This design was run with modified .lib files in place of the original ASAP7 PDK's. Gate delays, capacitances and power were changed (see the excerpt below), so these are not the results of the original ASAP7. The PDK's .lef, .gds and wire RC files are unchanged.

===== src/rtl/acc_seq.sv =====
// Beat sequencer for one MAC-accumulate unit: walks step/output/channel indices
// for a full layer pass and reports done once every accumulated result has returned.
module acc_seq #(
  parameter int STEP_W  = 12,
  parameter int OUT_W   = 12,
  parameter int CH_W    = 8,
  parameter int OUTST_W = 5
) (
  input  logic              clk,
  input  logic              rstn,
  input  logic              start,
  input  logic [STEP_W-1:0] cfg_steps,
  input  logic [OUT_W-1:0]  cfg_outputs,
  input  logic [CH_W-1:0]   cfg_channels,
  input  logic              hold,
  input  logic              res_valid,
  output logic              acc_en,
  output logic              acc_first,
  output logic              acc_last,
  output logic [STEP_W-1:0] step_idx,
  output logic [OUT_W-1:0]  out_idx,
  output logic [CH_W-1:0]   ch_idx,
  output logic              busy,
  output logic              done,
  output logic              err
);

  typedef enum logic [1:0] {IDLE, RUN, DRAIN} state_e;

  state_e              state_q, state_d;
  logic [STEP_W-1:0]   steps_q, steps_d, step_q, step_d;
  logic [OUT_W-1:0]    outs_q, outs_d, out_q, out_d;
  logic [CH_W-1:0]     chs_q, chs_d, ch_q, ch_d;
  logic [OUTST_W-1:0]  outst_q, outst_d;
  logic                en_q, en_d, first_q, first_d, last_q, last_d;
  logic                busy_q, busy_d, done_q, done_d, err_q, err_d;
  logic                inc, step_end, out_end, ch_end;

  assign inc      = en_q & last_q;
  assign step_end = (step_q == steps_q - STEP_W'(1));
  assign out_end  = (out_q == outs_q - OUT_W'(1));
  assign ch_end   = (ch_q == chs_q - CH_W'(1));

  always_comb begin
    state_d = state_q;
    steps_d = steps_q;
    outs_d  = outs_q;
    chs_d   = chs_q;
    step_d  = step_q;
    out_d   = out_q;
    ch_d    = ch_q;
    outst_d = outst_q;
    en_d    = 1'b0;
    first_d = first_q;
    last_d  = last_q;
    busy_d  = busy_q;
    done_d  = 1'b0;
    err_d   = err_q;

    // In-flight results: a same-cycle issue and return cancel out.
    if (inc && !res_valid) begin
      if (&outst_q) err_d = 1'b1;
      else          outst_d = outst_q + OUTST_W'(1);
    end else if (!inc && res_valid) begin
      if (outst_q == '0) err_d = 1'b1;
      else               outst_d = outst_q - OUTST_W'(1);
    end

    unique case (state_q)
      IDLE: begin
        if (start) begin
          steps_d = cfg_steps;
          outs_d  = cfg_outputs;
          chs_d   = cfg_channels;
          step_d  = '0;
          out_d   = '0;
          ch_d    = '0;
          err_d   = 1'b0;
          if (cfg_steps == '0 || cfg_outputs == '0 || cfg_channels == '0) begin
            done_d  = 1'b1;
            first_d = 1'b0;
            last_d  = 1'b0;
          end else begin
            // Beat 0 goes out on the accepting edge.
            state_d = RUN;
            busy_d  = 1'b1;
            en_d    = 1'b1;
            first_d = 1'b1;
            last_d  = (cfg_steps == STEP_W'(1));
          end
        end
      end
      RUN: begin
        if (step_end && out_end && ch_end) begin
          state_d = DRAIN;
        end else if (!hold) begin
          en_d = 1'b1;
          if (step_end) begin
            step_d = '0;
            if (out_end) begin
              out_d = '0;
              ch_d  = ch_q + CH_W'(1);
            end else begin
              out_d = out_q + OUT_W'(1);
            end
          end else begin
            step_d = step_q + STEP_W'(1);
          end
          first_d = (step_d == '0);
          last_d  = (step_d == steps_q - STEP_W'(1));
        end
      end
      DRAIN: begin
        if (!inc && outst_d == '0) begin
          state_d = IDLE;
          busy_d  = 1'b0;
          done_d  = 1'b1;
        end
      end
      default: state_d = IDLE;
    endcase
  end

  always_ff @(posedge clk or negedge rstn) begin
    if (!rstn) begin
      state_q <= IDLE;
      steps_q <= '0;
      outs_q  <= '0;
      chs_q   <= '0;
      step_q  <= '0;
      out_q   <= '0;
      ch_q    <= '0;
      outst_q <= '0;
      en_q    <= 1'b0;
      first_q <= 1'b0;
      last_q  <= 1'b0;
      busy_q  <= 1'b0;
      done_q  <= 1'b0;
      err_q   <= 1'b0;
    end else begin
      state_q <= state_d;
      steps_q <= steps_d;
      outs_q  <= outs_d;
      chs_q   <= chs_d;
      step_q  <= step_d;
      out_q   <= out_d;
      ch_q    <= ch_d;
      outst_q <= outst_d;
      en_q    <= en_d;
      first_q <= first_d;
      last_q  <= last_d;
      busy_q  <= busy_d;
      done_q  <= done_d;
      err_q   <= err_d;
    end
  end

  assign acc_en    = en_q;
  assign acc_first = first_q;
  assign acc_last  = last_q;
  assign step_idx  = step_q;
  assign out_idx   = out_q;
  assign ch_idx    = ch_q;
  assign busy      = busy_q;
  assign done      = done_q;
  assign err       = err_q;

endmodule


===== config.mk =====
export PLATFORM = asap7
export DESIGN_NAME = acc_seq
export DESIGN_NICKNAME = d
export VERILOG_FILES = /design/src/rtl/acc_seq.sv
export SDC_FILE = /design/constraint.sdc
export NUM_CORES = 1
export LEC_CHECK = 0
export ABC_AREA = 1
export BC_NLDM_LIB_FILES = /design/modified/asap7sc7p5t_AO_RVT_FF_nldm_211120.lib /design/modified/asap7sc7p5t_INVBUF_RVT_FF_nldm_220122.lib /design/modified/asap7sc7p5t_OA_RVT_FF_nldm_211120.lib /design/modified/asap7sc7p5t_SIMPLE_RVT_FF_nldm_211120.lib /design/modified/asap7sc7p5t_SEQ_RVT_FF_nldm_220123.lib
export BUFFER_PORTS_ARGS = -buffer_cell BUFx2_ASAP7_75t_R
export CORE_MARGIN = 1
export CORE_UTILIZATION = 51
export CORNER = BC
export CTS_CLUSTER_SIZE = 30
export DETAILED_ROUTE_END_ITERATION = 16
export GPL_TIMING_DRIVEN = 0
export HOLD_SLACK_MARGIN = 3.0
export PLACE_DENSITY = 0.72
export SLEW_MARGIN = 20
export SYNTH_ARGS = -nofsm -noshare
export SYNTH_HDL_FRONTEND = slang
export SYNTH_SLANG_ARGS = --single-unit

===== constraint.sdc =====
# times in ps, capacitances in fF
create_clock -name clk -period 600 [get_ports clk]
set_input_delay 120 -clock clk [delete_from_list [all_inputs] [get_ports clk]]
set_output_delay 120 -clock clk [all_outputs]
set_load 5 [all_outputs]

===== asap7_excerpts/config.mk =====
# Some lines of asap7/config.mk
# The design's config.mk overrides what is set with ?=.
export DONT_USE_CELLS          = *x1p*_ASAP7* *xp*_ASAP7*
export DONT_USE_CELLS          += SDF* ICG*
export MIN_ROUTING_LAYER       ?= M2
export MIN_CLK_ROUTING_LAYER   ?= M4
export MAX_ROUTING_LAYER       ?= M7

===== asap7_excerpts/tech.lef =====
# Some lines of asap7/lef/asap7_tech_1x_201209.lef
LAYER M2
  TYPE ROUTING ;
  DIRECTION HORIZONTAL ;
  WIDTH 0.018 ;
  PITCH 0.045 0.036 ;
END M2
LAYER M3
  TYPE ROUTING ;
  DIRECTION VERTICAL ;
  PITCH 0.036 ;
  WIDTH 0.018 ;
END M3
LAYER M4
  TYPE ROUTING ;
  DIRECTION HORIZONTAL ;
  PITCH 0.048 ;
  WIDTH 0.024 ;
END M4
LAYER M5
  TYPE ROUTING ;
  DIRECTION VERTICAL ;
  PITCH 0.048 ;
  WIDTH 0.024 ;
END M5
LAYER M6
  TYPE ROUTING ;
  DIRECTION HORIZONTAL ;
  PITCH 0.064 ;
  WIDTH 0.032 ;
END M6
LAYER M7
  TYPE ROUTING ;
  DIRECTION VERTICAL ;
  PITCH 0.064 ;
  WIDTH 0.032 ;
  TYPE ROUTING ;
  DIRECTION VERTICAL ;
END M7
# Some lines of asap7/lef/asap7sc7p5t_28_R_1x_220121a.lef
SITE asap7sc7p5t
  CLASS CORE ;
  SIZE 0.054 BY 0.270 ;
END asap7sc7p5t

===== asap7_excerpts/setRC.tcl =====
# Some lines of asap7/setRC.tcl
# kohm/um and fF/um, for estimates until the routed wires are extracted.
set_layer_rc -layer M2 -resistance 4.62311E-02 -capacitance 1.84542E-01
set_layer_rc -layer M3 -resistance 3.63251E-02 -capacitance 1.53955E-01
set_layer_rc -layer M4 -resistance 2.03083E-02 -capacitance 1.89434E-01
set_layer_rc -layer M5 -resistance 1.93005E-02 -capacitance 1.71593E-01
set_layer_rc -layer M6 -resistance 1.18619E-02 -capacitance 1.76146E-01
set_layer_rc -layer M7 -resistance 1.25311E-02 -capacitance 1.47030E-01
set_wire_rc -signal -resistance 3.23151E-02 -capacitance 1.73323E-01
set_wire_rc -clock -resistance 5.13971E-02 -capacitance 1.44549E-01

===== asap7_excerpts/modified/cells.lib =====
/* Modified .lib (not the original ASAP7 values) */
/* An excerpt, not the whole library; the values are the modified ones that the flow read. Cells:
   for some kinds of gate, the type with the most instances after synthesis of run 1. It also covers
   part of the worst setup path after layout of run 1. Some of that path's arcs have their delay
   table, with only the index points near the path's slews and loads. Of an arc's conditions, only
   those that set its delay on the path are kept. Further tables are examples, with their first few
   index points only. All files have the units and conditions of the first. Other cells, attributes
   and tables are omitted. */
/* /design/modified/asap7sc7p5t_AO_RVT_FF_nldm_211120.lib (modified) */
library (asap7sc7p5t_AO_RVT_FF_nldm_211120) {
  delay_model : table_lookup;
  capacitive_load_unit (1,ff);
  leakage_power_unit : "1pW";
  time_unit : "1ps";
  voltage_unit : "1V";
  nom_voltage : 0.77;
  lu_table_template (delay_template_7x7_x1) {
    variable_1 : input_net_transition;
    variable_2 : total_output_net_capacitance;
  }
  power_lut_template (power_template_7x7_x1) {
    variable_1 : input_transition_time;
    variable_2 : total_output_net_capacitance;
  }
  cell (AO21x1_ASAP7_75t_R) {
    area : 0.08748;
    leakage_power () {
      value : 57.4106;
    }
    pin (Y) {
      direction : output;
      function : "(A1 * A2) + (B)";
      max_capacitance : 46.08;
      internal_power () {
        related_pin : "B";
        when : "(!A1 * !A2)";
        rise_power (power_template_7x7_x1) {
          index_1 ("5, 10");
          index_2 ("0.72, 1.44");
          values ( \
            "0.113352, 0.118685", \
            "0.10791, 0.112298" \
          );
        }
      }
    }
    pin (A1) {
      direction : input;
      capacitance : 0.688209;
    }
    pin (A2) {
      direction : input;
      capacitance : 0.703932;
    }
    pin (B) {
      direction : input;
      capacitance : 0.704254;
    }
  }
  cell (AOI211x1_ASAP7_75t_R) {
    area : 0.17496;
    pin (Y) {
      direction : output;
      function : "(!A1 * !B * !C) + (!A2 * !B * !C)";
      max_capacitance : 46.08;
      timing () {
        related_pin : "C";
        timing_sense : negative_unate;
        timing_type : combinational;
        when : "(!A1 * A2 * !B)";
        cell_rise (delay_template_7x7_x1) {
          index_1 ("5, 10, 20, 40");
          index_2 ("11.52, 23.04");
          values ( \
            "45.6944, 85.6444", \
            "46.9991, 86.943", \
            "49.6629, 89.5193", \
            "55.1918, 94.9394" \
          );
        }
      }
    }
    pin (A1) {
      direction : input;
      capacitance : 1.0165;
    }
    pin (A2) {
      direction : input;
      capacitance : 1.10667;
    }
    pin (B) {
      direction : input;
      capacitance : 1.08233;
    }
    pin (C) {
      direction : input;
      capacitance : 1.17624;
    }
  }
}
/* /design/modified/asap7sc7p5t_INVBUF_RVT_FF_nldm_220122.lib (modified) */
library (asap7sc7p5t_INVBUF_RVT_FF_nldm_211120) {
  lu_table_template (delay_template_7x7_x1) {
    variable_1 : input_net_transition;
    variable_2 : total_output_net_capacitance;
  }
  cell (BUFx2_ASAP7_75t_R) {
    area : 0.0729;
    leakage_power () {
      value : 44.3591;
    }
    pin (Y) {
      direction : output;
      function : "A";
      max_capacitance : 92.16;
    }
    pin (A) {
      direction : input;
      capacitance : 0.536649;
    }
  }
  cell (BUFx6f_ASAP7_75t_R) {
    area : 0.1458;
    pin (Y) {
      direction : output;
      function : "A";
      max_capacitance : 184.32;
      timing () {
        related_pin : "A";
        timing_sense : positive_unate;
        timing_type : combinational;
        cell_fall (delay_template_7x7_x1) {
          index_1 ("40, 80");
          index_2 ("5.76, 11.52, 23.04");
          values ( \
            "25.9785, 29.2399, 34.937", \
            "33.2733, 36.7808, 42.6772" \
          );
        }
      }
    }
    pin (A) {
      direction : input;
      capacitance : 1.23984;
    }
  }
  cell (INVx1_ASAP7_75t_R) {
    area : 0.04374;
    leakage_power () {
      value : 24.136;
    }
    pin (Y) {
      direction : output;
      function : "!A";
      max_capacitance : 46.08;
      timing () {
        related_pin : "A";
        timing_sense : negative_unate;
        timing_type : combinational;
        cell_fall (delay_template_7x7_x1) {
          index_1 ("10, 20, 40");
          index_2 ("0.72, 1.44, 2.88");
          values ( \
            "6.97431, 9.36532, 13.4162", \
            "8.78085, 11.989, 16.9435", \
            "11.0342, 15.3597, 22.0593" \
          );
        }
      }
    }
    pin (A) {
      direction : input;
      capacitance : 0.74525;
    }
  }
}
/* /design/modified/asap7sc7p5t_OA_RVT_FF_nldm_211120.lib (modified) */
library (asap7sc7p5t_OA_RVT_FF_nldm_211120) {
  lu_table_template (delay_template_7x7_x1) {
    variable_1 : input_net_transition;
    variable_2 : total_output_net_capacitance;
  }
  cell (OAI21x1_ASAP7_75t_R) {
    area : 0.11664;
    leakage_power () {
      value : 61.355;
    }
    pin (Y) {
      direction : output;
      function : "(!A1 * !A2) + (!B)";
      max_capacitance : 46.08;
      timing () {
        related_pin : "A1";
        timing_sense : negative_unate;
        timing_type : combinational;
        cell_rise (delay_template_7x7_x1) {
          index_1 ("5, 10, 20");
          index_2 ("0.72, 1.44");
          values ( \
            "9.07268, 11.3526", \
            "10.8641, 13.1083", \
            "13.8539, 16.6297" \
          );
        }
      }
    }
    pin (A1) {
      direction : input;
      capacitance : 1.15247;
    }
    pin (A2) {
      direction : input;
      capacitance : 1.0034;
    }
    pin (B) {
      direction : input;
      capacitance : 1.28237;
    }
  }
}
/* /design/modified/asap7sc7p5t_SIMPLE_RVT_FF_nldm_211120.lib (modified) */
library (asap7sc7p5t_SIMPLE_RVT_FF_nldm_250407) {
  lu_table_template (delay_template_7x7) {
    variable_1 : input_net_transition;
    variable_2 : total_output_net_capacitance;
  }
  power_lut_template (power_template_7x7) {
    variable_1 : input_transition_time;
    variable_2 : total_output_net_capacitance;
  }
  cell (AND2x2_ASAP7_75t_R) {
    area : 0.08748;
    cell_leakage_power : 63.0588;
    leakage_power () {
      value : 63.0588;
    }
    pin (Y) {
      direction : output;
      function : "(A * B)";
      max_capacitance : 92.16;
      timing () {
        related_pin : "A";
        timing_sense : positive_unate;
        timing_type : combinational;
        cell_rise (delay_template_7x7) {
          index_1 ("5, 10, 20");
          index_2 ("1.44, 2.88");
          values ( \
            "21.6965, 25.4116", \
            "23.1447, 26.8562", \
            "25.7292, 29.4604" \
          );
        }
      }
    }
    pin (A) {
      direction : input;
      capacitance : 0.62208;
    }
    pin (B) {
      direction : input;
      capacitance : 0.634712;
    }
  }
  cell (NAND2x1_ASAP7_75t_R) {
    area : 0.08748;
    cell_leakage_power : 66.4507;
    leakage_power () {
      value : 66.4507;
    }
    pin (Y) {
      direction : output;
      function : "(!A) + (!B)";
      max_capacitance : 46.08;
    }
    pin (A) {
      direction : input;
      capacitance : 1.33794;
    }
    pin (B) {
      direction : input;
      capacitance : 1.33988;
    }
  }
  cell (NAND2x2_ASAP7_75t_R) {
    area : 0.1458;
    pin (Y) {
      direction : output;
      function : "(!A) + (!B)";
      max_capacitance : 92.16;
      timing () {
        related_pin : "A";
        timing_sense : negative_unate;
        timing_type : combinational;
        cell_fall (delay_template_7x7) {
          index_1 ("5, 10, 20, 40");
          index_2 ("2.88, 5.76, 11.52");
          values ( \
            "6.94232, 9.80796, 15.4869", \
            "7.91249, 10.8254, 16.5319", \
            "9.21569, 12.5329, 18.4585", \
            "10.985, 14.9704, 21.7349" \
          );
        }
      }
    }
    pin (A) {
      direction : input;
      capacitance : 2.60287;
    }
    pin (B) {
      direction : input;
      capacitance : 2.75498;
    }
  }
  cell (NOR2x1_ASAP7_75t_R) {
    area : 0.08748;
    cell_leakage_power : 32.5698;
    leakage_power () {
      value : 32.5698;
    }
    pin (Y) {
      direction : output;
      function : "(!A * !B)";
      max_capacitance : 46.08;
    }
    pin (A) {
      direction : input;
      capacitance : 1.51432;
    }
    pin (B) {
      direction : input;
      capacitance : 1.53482;
    }
  }
  cell (NOR2x2_ASAP7_75t_R) {
    area : 0.1458;
    pin (Y) {
      direction : output;
      function : "(!A * !B)";
      max_capacitance : 92.16;
      timing () {
        related_pin : "B";
        timing_sense : negative_unate;
        timing_type : combinational;
        cell_rise (delay_template_7x7) {
          index_1 ("20, 40");
          index_2 ("1.44, 2.88, 5.76");
          values ( \
            "11.3867, 14.8069, 20.3442", \
            "14.32, 18.7536, 26.0022" \
          );
        }
      }
    }
    pin (A) {
      direction : input;
      capacitance : 2.93055;
    }
    pin (B) {
      direction : input;
      capacitance : 3.09495;
    }
  }
  cell (OR4x1_ASAP7_75t_R) {
    area : 0.10206;
    cell_leakage_power : 59.4124;
    leakage_power () {
      value : 59.4124;
    }
    pin (Y) {
      direction : output;
      function : "(A) + (B) + (C) + (D)";
      max_capacitance : 46.08;
      timing () {
        related_pin : "C";
        timing_sense : positive_unate;
        timing_type : combinational;
        cell_fall (delay_template_7x7) {
          index_1 ("10, 20, 40");
          index_2 ("0.72, 1.44, 2.88, 5.76");
          values ( \
            "26.1634, 29.0612, 33.818, 41.8195", \
            "27.9481, 30.8423, 35.5994, 43.6036", \
            "30.9531, 33.9566, 38.7733, 46.8627" \
          );
        }
      }
    }
    pin (A) {
      direction : input;
      capacitance : 0.775177;
    }
    pin (B) {
      direction : input;
      capacitance : 0.724101;
    }
    pin (C) {
      direction : input;
      capacitance : 0.722554;
    }
    pin (D) {
      direction : input;
      capacitance : 0.743923;
    }
  }
  cell (TIEHIx1_ASAP7_75t_R) {
    area : 0.04374;
    cell_leakage_power : 0.44972;
    leakage_power () {
      value : 0.44972;
    }
    pin (H) {
      direction : output;
      function : "1";
    }
  }
  cell (XOR2x2_ASAP7_75t_R) {
    area : 0.16038;
    cell_leakage_power : 123.022;
    leakage_power () {
      value : 123.022;
    }
    pin (Y) {
      direction : output;
      function : "(A * !B) + (!A * B)";
      max_capacitance : 92.16;
      timing () {
        related_pin : "A";
        timing_sense : negative_unate;
        timing_type : combinational;
        when : "B";
        cell_fall (delay_template_7x7) {
          index_1 ("5, 10, 20");
          index_2 ("1.44, 2.88");
          values ( \
            "16.4635, 18.3116", \
            "17.6364, 19.4889", \
            "19.4383, 21.2879" \
          );
        }
      }
      internal_power () {
        related_pin : "B";
        rise_power (power_template_7x7) {
          index_1 ("5, 10, 20");
          index_2 ("1.44, 2.88, 5.76");
          values ( \
            "1.35208, 1.3662, 1.3895", \
            "1.33928, 1.35625, 1.37469", \
            "1.33203, 1.34795, 1.3686" \
          );
        }
      }
    }
    pin (A) {
      direction : input;
      capacitance : 0.985868;
    }
    pin (B) {
      direction : input;
      capacitance : 1.07092;
    }
  }
}
/* /design/modified/asap7sc7p5t_SEQ_RVT_FF_nldm_220123.lib (modified) */
library (asap7sc7p5t_SEQ_RVT_FF_nldm_220123) {
  lu_table_template (delay_template_7x7) {
    variable_1 : input_net_transition;
    variable_2 : total_output_net_capacitance;
  }
  power_lut_template (passive_power_template_7x1) {
    variable_1 : input_transition_time;
  }
  cell (DFFASRHQNx1_ASAP7_75t_R) {
    area : 0.37908;
    leakage_power () {
      value : 102.962;
    }
    pin (QN) {
      direction : output;
      function : "IQN";
      max_capacitance : 46.08;
      timing () {
        related_pin : "CLK";
        timing_sense : non_unate;
        timing_type : rising_edge;
        cell_rise (delay_template_7x7) {
          index_1 ("10, 20, 40");
          index_2 ("0.72, 1.44, 2.88");
          values ( \
            "33.0747, 36.1209, 41.1367", \
            "35.4034, 38.4499, 43.4653", \
            "38.7923, 41.8269, 46.8437" \
          );
        }
      }
    }
    pin (CLK) {
      direction : input;
      capacitance : 0.538373;
      internal_power () {
        when : "(!D * !RESETN * !SETN * !QN)";
        rise_power (passive_power_template_7x1) {
          index_1 ("5, 10");
          values ( \
            "0.42147, 0.415372" \
          );
        }
      }
    }
    pin (D) {
      direction : input;
      capacitance : 0.667069;
    }
    pin (RESETN) {
      direction : input;
      capacitance : 0.859113;
    }
    pin (SETN) {
      direction : input;
      capacitance : 1.24597;
    }
    ff (IQN,IQNN) {
      clear : "!SETN";
      clocked_on : "CLK";
      next_state : "!D";
      preset : "!RESETN";
    }
  }
}

The following results are with the modified .lib, not the original.
======== Word-level counts from Yosys, hierarchy flattened ========
Index checks and enable logic that the tools add are counted.
storage, ports and cells
  register bits after elaboration ......... 77
  input port bits ......................... 37
  output and inout bits ................... 38
  word-level logic and storage cells ...... 119
cells by class
  add/sub/neg operators ................... 8
  equal/unequal tests ..................... 15
  mux-type cells .......................... 56
  bitwise operators ....................... 1
  reduce and logical (&&, ||, !) cells .... 25
operators with widths
  cell                     count
  $mux W12                 11
  $pmux W12 S2             2
  $mux W8                  5
  $eq A12 B12 Y1           3
  $logic_not A12 Y1        3
  $add A12 B1 Y12 const B  2
  $sub A12 B1 Y12 const B  2
  $mux W1                  23
  $mux W5                  4
  $ne A2 B2 Y1 const B     8
  $pmux W8 S2              1
  $eq A12 B1 Y1 const B    1
  $reduce_and A4 Y1        3
  $logic_not A5 Y1         2
  $pmux W1 S2              5
  $reduce_and A5 Y1        2
  $add A8 B1 Y8 const B    1
  $eq A8 B8 Y1             1
  $logic_not A8 Y1         1
  $mux W2                  4
  $sub A8 B1 Y8 const B    1
  $pmux W2 S3              1
  $reduce_and A6 Y1        1
  $add A5 B1 Y5 const B    1
  10 further kinds         17

======== Depth between registers and ports, before layout ========
Gate-level depths: netlist of run 1.
  depth in word-level cells ............... 10
  depth in mapped cells ................... 16
  mapped depth without buffers ............ 15

======== Least setup slack after synthesis of run 1 ========
OpenSTA, ideal clock, no wires.
  path type ............................... input-to-reg
  start point ............................. input port res_valid
  end point ............................... register done_q, in the netlist done
  library setup time ...................... 12.7 ps
  data arrival time ....................... 309.5 ps
  data required time ...................... 587.3 ps
  slack ................................... 277.9 ps
  stages on the path ...................... 11
  buffers on the path ..................... 0
  path through ............................ INVx1 > NOR2x1 > AND3x1 > INVx1 > NOR2x1 > NAND2x1 > AOI22x1 > OR3x1 > INVx1 > AND3x1 > AO21x1
on the way
  longest elaborated chain between the ends .. 7
  elaborated cells between the ends (all ways) .. 9
  those cells by class .................... mux (4); reduce/logical (5)
ends and longest elaborated chain
  what                                                     line    text
  from (decl)                                              16      input logic res_valid,
  $logic_and A1 B1 Y1 or $logic_not A1 Y1 (tied branches)  64, 61
  $mux W5 or $logic_and A1 B1 Y1 (tied branches)           64, 61
  $mux W5 (*)                                              61      if (inc && !res_valid) begin
  named net outst_d[3]                                     34      logic [OUTST_W-1:0] outst_q, outst_d;
  $logic_not A5 Y1 (*)                                     114     if (!inc && outst_d == '0) begin
  $logic_and A1 B1 Y1 (*)                                  114
  $mux W1 (*)                                              114
  $pmux W1 S2 (*)                                          69      unique case (state_q)
  named net done_d                                         36      logic busy_q, busy_d, done_q, done_d, err_q, err_d;
  to (signal assigned)                                     153     done_q <= done_d;
  to (decl)                                                36
The timed path passes the listed nets; every way through them passes the cells marked *.
A chain may end at the register's enable or synchronous reset.

======== Worst setup path in the final report of run 1 ========
  start point ............................. register outs_q[0]
  end point ............................... register ch_q[4], in the netlist ch_idx[4]
on the way
  longest elaborated chain between the ends .. 6
  elaborated cells between the ends (all ways) .. 7
  those cells by class .................... add/sub (1); eq/ne (3); reduce/logical (3)
ends and longest elaborated chain
  what                                    line  text
  from (decl)                             32    logic [OUT_W-1:0] outs_q, outs_d, out_q, out_d;
  from (signal assigned)                  143   outs_q <= outs_d;
  $sub A12 B1 Y12 (*)                     41    assign out_end = (out_q == outs_q - OUT_W'(1));
  $eq A12 B12 Y1 (*)                      41
  $logic_and A1 B1 Y1 (2 in a row)        94    if (step_end && out_end && ch_end) begin
  $ne A2 B2 Y1 (no source line)           n/a
  $reduce_and A6 Y1 (no source line) (*)  n/a
  to (signal assigned)                    147   ch_q <= ch_d;
  to (decl)                               33    logic [CH_W-1:0] chs_q, chs_d, ch_q, ch_d;
Mark *: on every way between the ends. The rest lies on a longest branch, timed or not.

======== Cells and area after synthesis of run 1, for the excerpt's cell types ========
cells by type
  cell type         count  area (um^2)
  INVx1             102    4.461
  AO21x1            83     7.261
  DFFASRHQNx1       77     29.189
  NAND2x1           67     5.861
  NOR2x1            66     5.774
  XOR2x2            56     8.981
  OAI21x1           29     3.383
  OR4x1             28     2.858
  BUFx2             22     1.604
  BUFx6f            8      1.166
  AND2x2            7      0.612
  AOI211x1          6      1.050
  NAND2x2           6      0.875
  NOR2x2            6      0.875
  TIEHIx1           1      0.044
  other types (25)  134    17.554
  total             698    91.548

======== Slew, load and delay along the final worst setup path of run 1 ========
Extracted parasitics: loads include the wires, and delays are computed at the effective capacitance, not at the whole load.
start of the path
  path type ............................... reg-to-reg
  launch clock arrival .................... 55.8 ps
arcs
  cell type    arc      transitions  wire delay to the input (ps)  slew at the input (ps)  fanout  load (fF)  arc delay (ps)  arrival at the output (ps)
  DFFASRHQNx1  CLK->QN  rise->rise   0.0                           22.4                    1       1.33       38.4            94.1
  BUFx6f       A->Y     rise->rise   0.1                           15.1                    5       9.21       19.6            113.8
  NAND2x2      A->Y     rise->fall   1.4                           16.0                    5       5.67       11.4            126.5
  OR4x2        A->Y     fall->fall   0.9                           17.4                    2       4.45       37.1            164.5
  NOR2x2       B->Y     fall->rise   0.6                           21.4                    2       2.51       14.1            179.2
  XOR2x2       A->Y     rise->rise   0.2                           18.0                    1       0.96       22.5            201.9
  XOR2x2       A->Y     rise->fall   0.1                           6.7                     1       1.57       17.0            219.0
  NOR2x1       B->Y     fall->rise   0.1                           8.0                     1       0.78       8.5             227.6
  INVx1        A->Y     rise->fall   0.1                           10.6                    1       1.22       8.7             236.4
  AOI211x1     C->Y     fall->rise   0.1                           10.4                    9       12.44      49.4            285.8
  NOR2x2       B->Y     rise->fall   2.2                           107.0                   7       7.34       39.1            327.1
  BUFx6f       A->Y     fall->fall   0.6                           51.0                    10      14.20      31.7            359.5
  OR4x1        C->Y     fall->fall   0.9                           20.9                    1       1.45       31.0            391.3
  NAND2x1      B->Y     fall->rise   0.1                           14.0                    1       0.93       9.1             400.5
at the end point
  data arrival time ....................... 400.6 ps
  data required time ...................... 643.4 ps
  slack ................................... 242.8 ps

The following results are with the modified .lib, not the original.
==> flow_summary.toml, run 1 <==
[finish]
seqCellArea_sq_um = 29.19
multiInputGateArea_sq_um = 53.42
antenna_cells = 0
nNetsFinal = 896
fillerInstances = 936
syn_to_final_growth_pct = 14.32
drive_above_1_share = 0.3021

[routing]
routed_wl_microns = 1926
drc = 0
num_vias = 6618
drtPass1Iterations = 4
route.m3.wl_microns = 1027
postRouteAntennaNets = 0
m2_length_microns = 672
drt_iter0_markers = 91
viasPerCell = 6.879
post_drt_wl_per_cell_microns = 2.002
route.m4.wl_microns = 152

[synthesis]
synth.avg_cell_area_sq_um = 0.1312
ys_ff_latch = 77
synthCells = 698
synth.area.top_cells = "DFFASRHQNx1, XOR2x2, AO21x1"
yosysWarnings = 1
synthTopCellsByCount = "INVx1, AO21x1, DFFASRHQNx1"
async_flop_share = 1.000
ys_types = 40
yosysTopAreaCell = "DFFASRHQNx1"
synth_ff_type = "DFFASRHQNx1"
ys_seq_area_frac = 0.3188
syn-cell-area_sq_um = 91.55
yosysTopAreaCellShare = 0.3188
synth_most_common_cell = "INVx1"

[grt]
grt_max_degree = 78
grt_pass1_vias = 6446
overflow = 0
grt_usage = 0.09993
grt_pass1_wl_microns = 3101

[clock_network]
cts_tree = "done"
cts_hold_buf = 0
clk_path_buf_depth = 2
numCtsBuffers = 9
cts.sinks = 77
cts_root_buf = "BUFx4"
worstSkewPairLatency_ps = 56
cts_setup_buffers = 0
h-tree-depth = 3
clk_pin_slew_ps = 22
cts_resized = 0

[setup_path]
path_cells = "BUFx6f, NAND2x2, OR4x2, NOR2x2, XOR2x2, XOR2x2, NOR2x1, INVx1, AOI211x1, NOR2x2, BUFx6f, OR4x1, NAND2x1"
cp.depth = 13
cp.arrival_ps = 401
critPathCapture = "ch_idx[4]"
worst-path-buf-inv = 3
worst_ep_required_time_ps = 643
path_class = "reg2reg"
critPathTopFamily = "simple AND/OR/NAND/NOR gates"
crit_path_top_delay_cell = "AOI211x1"
cp-start-kind = "flip-flop"
cpPeakStageDelay_ps = 49
cp-startpoint = "outs_q[0]"
crit_path_end_kind = "flip-flop"
reg2reg_depth = 13
regToRegSetupSlack_ps = 243
r2r_end = "ch_idx[4]"
timing.rr.start = "outs_q[0]"
cp_max_fo = 10

[sta]
finalHoldViolations = 0
slew_headroom = 0.2142
fin_skew_ps = 4.130
tightest_slew_ps = 251.5
post-route-min-period_ps = 357.2
maxSlewViolCount = 0
setup_viol = 0
max_freq_mhz = 2800
grt_setup_unrepaired = "no"
final.setup.tns_ps = 0
hold_slack_ps = 35.59
final.period_utilization = 0.5953

[pwr]
power.leakage_nw = 45.39
p_per_area_mw_per_mm2 = 10480
ir_drop_mv = 3.353

[floorplanning]
dieHeight_microns = 15.40
num_io_pins = 75
die_x_microns = 15.40
core_area_sq_um = 176.5
die_area_sq_um = 237.1
rows = 49
start_util = 0.5188

[status]
run_status = "complete, no violations"

[placement]
gp_congestion = 0.5931
dp_hpwl_microns = 1515
io_buffer_count = 74

[min_path]
hp-class = "reg2reg"
whs_path_depth = 1

[job]
maxCapViolations = 0
-- logic make-up after synthesis --
logic type,synth area share
other cells,0.0004778
xor+xnor,0.1140
simple gates,0.2526
buf+inv,0.09715
flops,0.3188
compound gates,0.2169
-- per-stage QoR --
step / instance area, sq um / std cells / setup WS (ps) / total power [mW] / util
2_1_floorplan: 94.87 / 774 / 277.9 / 0.9133 / -
3_3_place_gp: 103.1 / 946 / 249.5 / 0.9834 / 0.5844
3_5_place_dp: 103.1 / 946 / 243.0 / 0.9916 / 0.5845
4_1_cts: 104.7 / 962 / 246.2 / 1.097 / 0.5931
5_1_grt: 104.7 / 962 / 234.6 / 1.132 / 0.5931
6_report: 104.7 / 962 / 242.8 / 1.097 / 0.5931
-- layout by cell type, fill, tap and decap left out, drive strengths merged --
cell	count
XNOR2	8
OR4	30
NOR3	1
OA211	1
OR5	9
NOR2	72
XOR2	57
TIEHI	77
NAND3	18
AOI21	22
AND2	7
OA21	21
OR2	8
AND3	6
AO21	83
AO31	9
AOI22	6
DFFASRHQN	77
AO32	2
INV	111
OR3	3
AOI211	6
OAI21	29
BUF	126
AO22	1
NAND2	73
AND4	1
-- final cells by class --
type	count	share of cell area
tie	77	0.03218
sequential	77	0.2789
inverter	106	0.04542
buffer	41	0.03957
tap	98	0.02731
timing repair buffer	74	0.05169
multi-input combinational	473	0.5104
clock buffer	11	0.01059
clock inverter	5	0.003901
-- registers in the layout, indices dropped and copies added, names as in the netlist --
name / count
err: 1
outs_q: 12
busy: 1
step_idx: 12
acc_en: 1
out_idx: 12
steps_q: 12
chs_q: 8
done: 1
state_q: 2
acc_last: 1
outst_q: 5
acc_first: 1
ch_idx: 8
-- how the worst min path moves through the flow --
stage,endpoint,startpoint,slack (ps)
after floorplan,busy,busy,34
after global placement,busy,busy,35
after detailed placement,busy,busy,36
final,busy,busy,36
after global routing,busy,busy,37
after CTS,busy,busy,36
-- per-layer routing --
layer,vias to the layer above,part of all wire,track usage
M5,0,0.038,0.03338
M2,3659,0.35,0.2082
M7,-,0,0
M6,0,0,0
M4,71,0.079,0.01907
M1,2514,-,-
M3,374,0.53,0.2223
-- where the power goes --
group	switching, mW	internal [mW]
Combinational	0.390	0.278
Sequential	0.0380	0.282
Clock	0.0765	0.0327
Total	0.505	0.592
Note: power is estimated with default switching activity, not from simulation.
==> run 2: changes to the inputs <==
clock period = 360 ps   (was 600 ps; I/O delays follow)
The following results are with the modified .lib, not the original.
==> flow_summary.toml, run 2 (synthesized netlist as in run 1, its figures left out) <==
[floorplanning]
start_util = 0.5188
rows = 49
die_area_sq_um = 237.1
dieHeight_microns = 15.40
core_area_sq_um = 176.5
num_io_pins = 75
die_x_microns = 15.40

[sta]
grt_setup_unrepaired = "yes"
post-route-min-period_ps = 348.1
setup_ws_ps = 11.92
finalHoldViolations = 0
fin_skew_ps = 3.984
maxSlewViolCount = 0
max_freq_mhz = 2873
final.period_utilization = 0.9669
setup_viol = 0
tightest_slew_ps = 243.8
slew_headroom = 0.2382
hold_slack_ps = 26.16

[finish]
antenna_cells = 0
fillerInstances = 938
mostFrequentLayoutCells = "INVx1, BUFx2, AO21x1, DFFASRHQNx1, TIEHIx1"
drive_above_1_share = 0.3037
multiInputGateArea_sq_um = 53.42
syn_to_final_growth_pct = 14.51
nNetsFinal = 898
seqCellArea_sq_um = 29.19
utilization = 0.5941
fin_area_sq_um = 104.8
final_common_cell = "INVx1"

[pwr]
comb_power_share = 0.609
seqPwrFrac = 0.291
power.leakage_nw = 45.50
ir_drop_mv = 5.597
p_int_mw = 0.9868
switchingPower_mw = 0.8425
p_per_area_mw_per_mm2 = 17450
switching_share = 0.4605
clkPwrFrac = 0.100
p_total_mw = 1.829

[clock_network]
cts_tree = "done"
clk_path_buf_depth = 2
h-tree-depth = 3
cts_resized = 0
cts_root_buf = "BUFx4"
worstSkewPairLatency_ps = 57
clk_pin_slew_ps = 22
cts.sinks = 77
numCtsBuffers = 9

[placement]
io_buffer_count = 74
dp_hpwl_microns = 1515
pre_cts_slack_ps = 10.90
placed_area_sq_um = 103.1
gp_congestion = 0.5931

[routing]
routed_wl_microns = 1928
postRouteAntennaNets = 0
post_drt_wl_per_cell_microns = 2.000
drtPass1Iterations = 4
viasPerCell = 6.879
drc = 0
num_vias = 6631
drt_iter0_markers = 71

[job]
maxCapViolations = 0

[grt]
grt_usage = 0.09993
grt_pass1_vias = 6446
overflow = 0
grt_max_degree = 78
grt_pass1_wl_microns = 3101

[status]
run_status = "complete, no violations"

[min_path]
hp-class = "in2reg"

[setup_path]
crit_path_end_kind = "flip-flop"
cp_max_fo = 10
worst_ep_required_time_ps = 404
cp-start-kind = "flip-flop"
cp.arrival_ps = 392
path_class = "reg2reg"
-- run 2: cell count changes in the layout (fill, tap and decap cells not counted) --
| cell | previous run | this run |
|---|---|---|
| BUFx3 | 8 | 10 |
-- run 2: power by group through the flow --
stage	Combinational (mW)	Sequential, mW	Clock [mW]
final	1.11	0.533	0.183
after global routing	1.16	0.537	0.192
after CTS	1.11	0.533	0.183
after detailed placement	1.11	0.545	0
after global placement	1.09	0.545	0
after floorplan	0.988	0.534	0
-- run 2: layout make-up --
| class | count | share of cell area |
|---|---|---|
| multi-input combinational | 473 | 0.5096 |
| sequential | 77 | 0.2784 |
| timing repair buffer | 76 | 0.05327 |
| inverter | 106 | 0.04534 |
| buffer | 41 | 0.03950 |
| tie | 77 | 0.03213 |
| tap | 98 | 0.02726 |
| clock buffer | 11 | 0.01057 |
| clock inverter | 5 | 0.003894 |
-- run 2: path summary, 6_finish.rpt --
path	start	end	slack (ps)	cells past startpoint
max in group asynchronous	rstn	out_idx[6]	250	1
min in group asynchronous	rstn	steps_q[6]	54	1
worst max-delay path	steps_q[4]	step_idx[2]	12	14
worst min register to register	busy	busy	36	1
worst min-delay path	hold	acc_en	26	2
worst max register to register	steps_q[4]	step_idx[2]	12	14
-- run 2: repair_timing --
| item | CTS | global route |
|---|---|---|
| hold buffers | 0 | 0 |
| setup endpoints to repair | 0 | 24 |
| setup buffers | 0 | 2 |
-- run 2: critical path, cell delays in order, from the launching register on --
cell and delay (ps):
DFFASRHQNx1 38, BUFx4f 22, NAND2x2 16, NOR2x2 20
NAND2x2 13, XOR2x2 29, AOI22x1 10, OAI21x1 14
NOR2x2 37, NAND3x2 22, NOR2x2 15, AO31x2 22
INVx5 17, BUFx3 27, OA21x2 23
-- run 2: per-stage QoR --
step | setup TNS [ps] | std cells
after detailed placement | 0 | 946
after floorplan | 0 | 774
after global routing | -0.2751 | 964
final | 0 | 964
after CTS | 0 | 962
after global placement | 0 | 946
-- run 2: per-layer routing --
layer,GRT usage,wire (microns)
M5,0.03338,70
M4,0.01907,153
M3,0.2223,1032
M2,0.2082,672
M6,0,0
M7,0,0
==> run 3: changes to the inputs <==
CTS_BUF_LIST = BUFx16f_ASAP7_75t_R   (was default)
The following results are with the modified .lib, not the original.
==> flow_summary.toml, run 3 (synthesized netlist as in run 1, its figures left out) <==
[finish]
seqCellArea_sq_um = 29.19
nNetsFinal = 898
fillerInstances = 926
syn_to_final_growth_pct = 16.58
final_common_cell = "INVx1"
mostFrequentLayoutCells = "INVx1, BUFx2, AO21x1, DFFASRHQNx1, TIEHIx1"
utilization = 0.6048
multiInputGateArea_sq_um = 53.42
antenna_cells = 0
drive_above_1_share = 0.3014

[routing]
drc = 0
drt_iter0_markers = 88
viasPerCell = 6.806
route.m4.wl_microns = 141
m2_length_microns = 685
routed_wl_microns = 1927
num_vias = 6561
post_drt_wl_per_cell_microns = 1.999
route.m3.wl_microns = 1030
drtPass1Iterations = 4
postRouteAntennaNets = 0

[sta]
grt_setup_unrepaired = "yes"
maxSlewViolCount = 0
hold_slack_ps = 35.71
fin_skew_ps = 5.464
slew_headroom = 0.2364
setup_viol = 0
final.period_utilization = 0.9647
tightest_slew_ps = 244.3
max_freq_mhz = 2879
finalHoldViolations = 0
post-route-min-period_ps = 347.3

[floorplanning]
core_area_sq_um = 176.5
rows = 49
dieHeight_microns = 15.40
die_x_microns = 15.40
start_util = 0.5188
num_io_pins = 75
die_area_sq_um = 237.1

[grt]
grt_pass1_vias = 6431
grt_usage = 0.09990
overflow = 0
grt_max_degree = 78
grt_pass1_wl_microns = 3095

[pwr]
power.leakage_nw = 46.61
ir_drop_mv = 5.503
p_per_area_mw_per_mm2 = 18450
switchingPower_mw = 0.8676
comb_power_share = 0.566
switching_share = 0.4407
p_int_mw = 1.101
seqPwrFrac = 0.273
clkPwrFrac = 0.161

[setup_path]
regToRegSetupSlack_ps = 13
crit_path_top_delay_cell = "NOR2x2"
crit_path_end_kind = "flip-flop"
path_class = "reg2reg"
cp-start-kind = "flip-flop"
cp_max_fo = 10
reg2reg_depth = 15
worst_ep_required_time_ps = 389
path_cells = "BUFx4f, NAND2x2, NOR2x2, NAND2x2, XOR2x2, AOI22x1, OAI21x1, NOR2x2, NAND3x2, NOR2x2, AO31x2, INVx5, NAND2x2, BUFx12f, OAI21x1"
cpPeakStageDelay_ps = 37
r2r_end = "out_idx[6]"
cp.arrival_ps = 376
timing.rr.start = "steps_q[4]"

[placement]
dp_hpwl_microns = 1515
io_buffer_count = 74
gp_congestion = 0.5931

[min_path]
whs_path_depth = 1
min_from = "busy"
whs_endpoint = "busy"
hp-class = "reg2reg"

[job]
maxCapViolations = 0

[clock_network]
cts_root_buf = "BUFx16f"
cts_hold_buf = 0
cts_tree = "done"
worstSkewPairLatency_ps = 45
numCtsBuffers = 9
clk_pin_slew_ps = 12
cts.sinks = 77
clk_path_buf_depth = 2
h-tree-depth = 3

[status]
run_status = "complete, no violations"
-- run 3: cell types whose count changed in the layout (fill, tap and decap cells not counted) --
| cell | change |
|---|---|
| BUFx3 | -1 |
| BUFx16f | +9 |
| BUFx2 | -1 |
| BUFx4 | -9 |
| INVx1 | +2 |
-- run 3: layout make-up --
| class | instances | area share |
|---|---|---|
| sequential | 77 | 0.2735 |
| clock buffer | 9 | 0.02705 |
| tie | 77 | 0.03156 |
| clock inverter | 7 | 0.004645 |
| inverter | 106 | 0.04454 |
| timing repair buffer | 76 | 0.05232 |
| multi-input combinational | 473 | 0.5005 |
| buffer | 41 | 0.03907 |
| tap | 98 | 0.02678 |
-- run 3: worst max path at each step --
stage	start	endpoint	slack, ps	cells past startpoint
finish	steps_q[4]	out_idx[6]	13	15
global route	steps_q[1]	out_idx[9]	-0.4	16
CTS	outs_q[0]	ch_idx[6]	5	13
detailed placement	outs_q[0]	ch_idx[6]	11	13
global placement	outs_q[0]	ch_idx[6]	13	13
floorplan	outs_q[0]	ch_idx[4]	39	13
-- run 3: power by group through the flow --
stage | Combinational, mW | Sequential [mW] | Clock (mW)
6_report | 1.11 | 0.538 | 0.317
5_1_grt | 1.16 | 0.541 | 0.331
4_1_cts | 1.11 | 0.537 | 0.319
3_5_place_dp | 1.11 | 0.545 | 0
3_3_place_gp | 1.09 | 0.545 | 0
2_1_floorplan | 0.988 | 0.534 | 0
-- run 3: worst max-delay path, delay by kind of cell, from the launching register on --
kind | cells | cell delay (ps)
buf+inv | 3 | 60
compound gates | 4 | 59
xor+xnor | 1 | 30
simple gates | 7 | 136
flops | 1 | 36
-- run 3: stage by stage --
stage / instance area (sq um) / setup TNS [ps] / setup slack, ps / power [mW] / instances
final: 106.7 / 0 / 12.69 / 1.969 / 964
after global routing: 106.7 / -0.4238 / -0.4238 / 2.027 / 964
after CTS: 106.5 / 0 / 5.231 / 1.967 / 962
after detailed placement: 103.1 / 0 / 10.90 / 1.653 / 946
after global placement: 103.1 / 0 / 12.63 / 1.639 / 946
after floorplan: 94.87 / 0 / 38.71 / 1.522 / 774
-- run 3: metal layers --
layer | vias to the layer above | part of all wire | global-route usage
M1 | 2518 | - | -
M2 | 3624 | 0.36 | 0.2071
M3 | 357 | 0.53 | 0.2213
M4 | 62 | 0.073 | 0.02331
M5 | 0 | 0.036 | 0.03135
M6 | 0 | 0 | 0
M7 | - | 0 | 0
-- run 3: timing repair --
item | 4_1_cts | 5_1_grt
resized for setup | 0 | 1
setup endpoints to repair | 0 | 26
setup buffers | 0 | 2
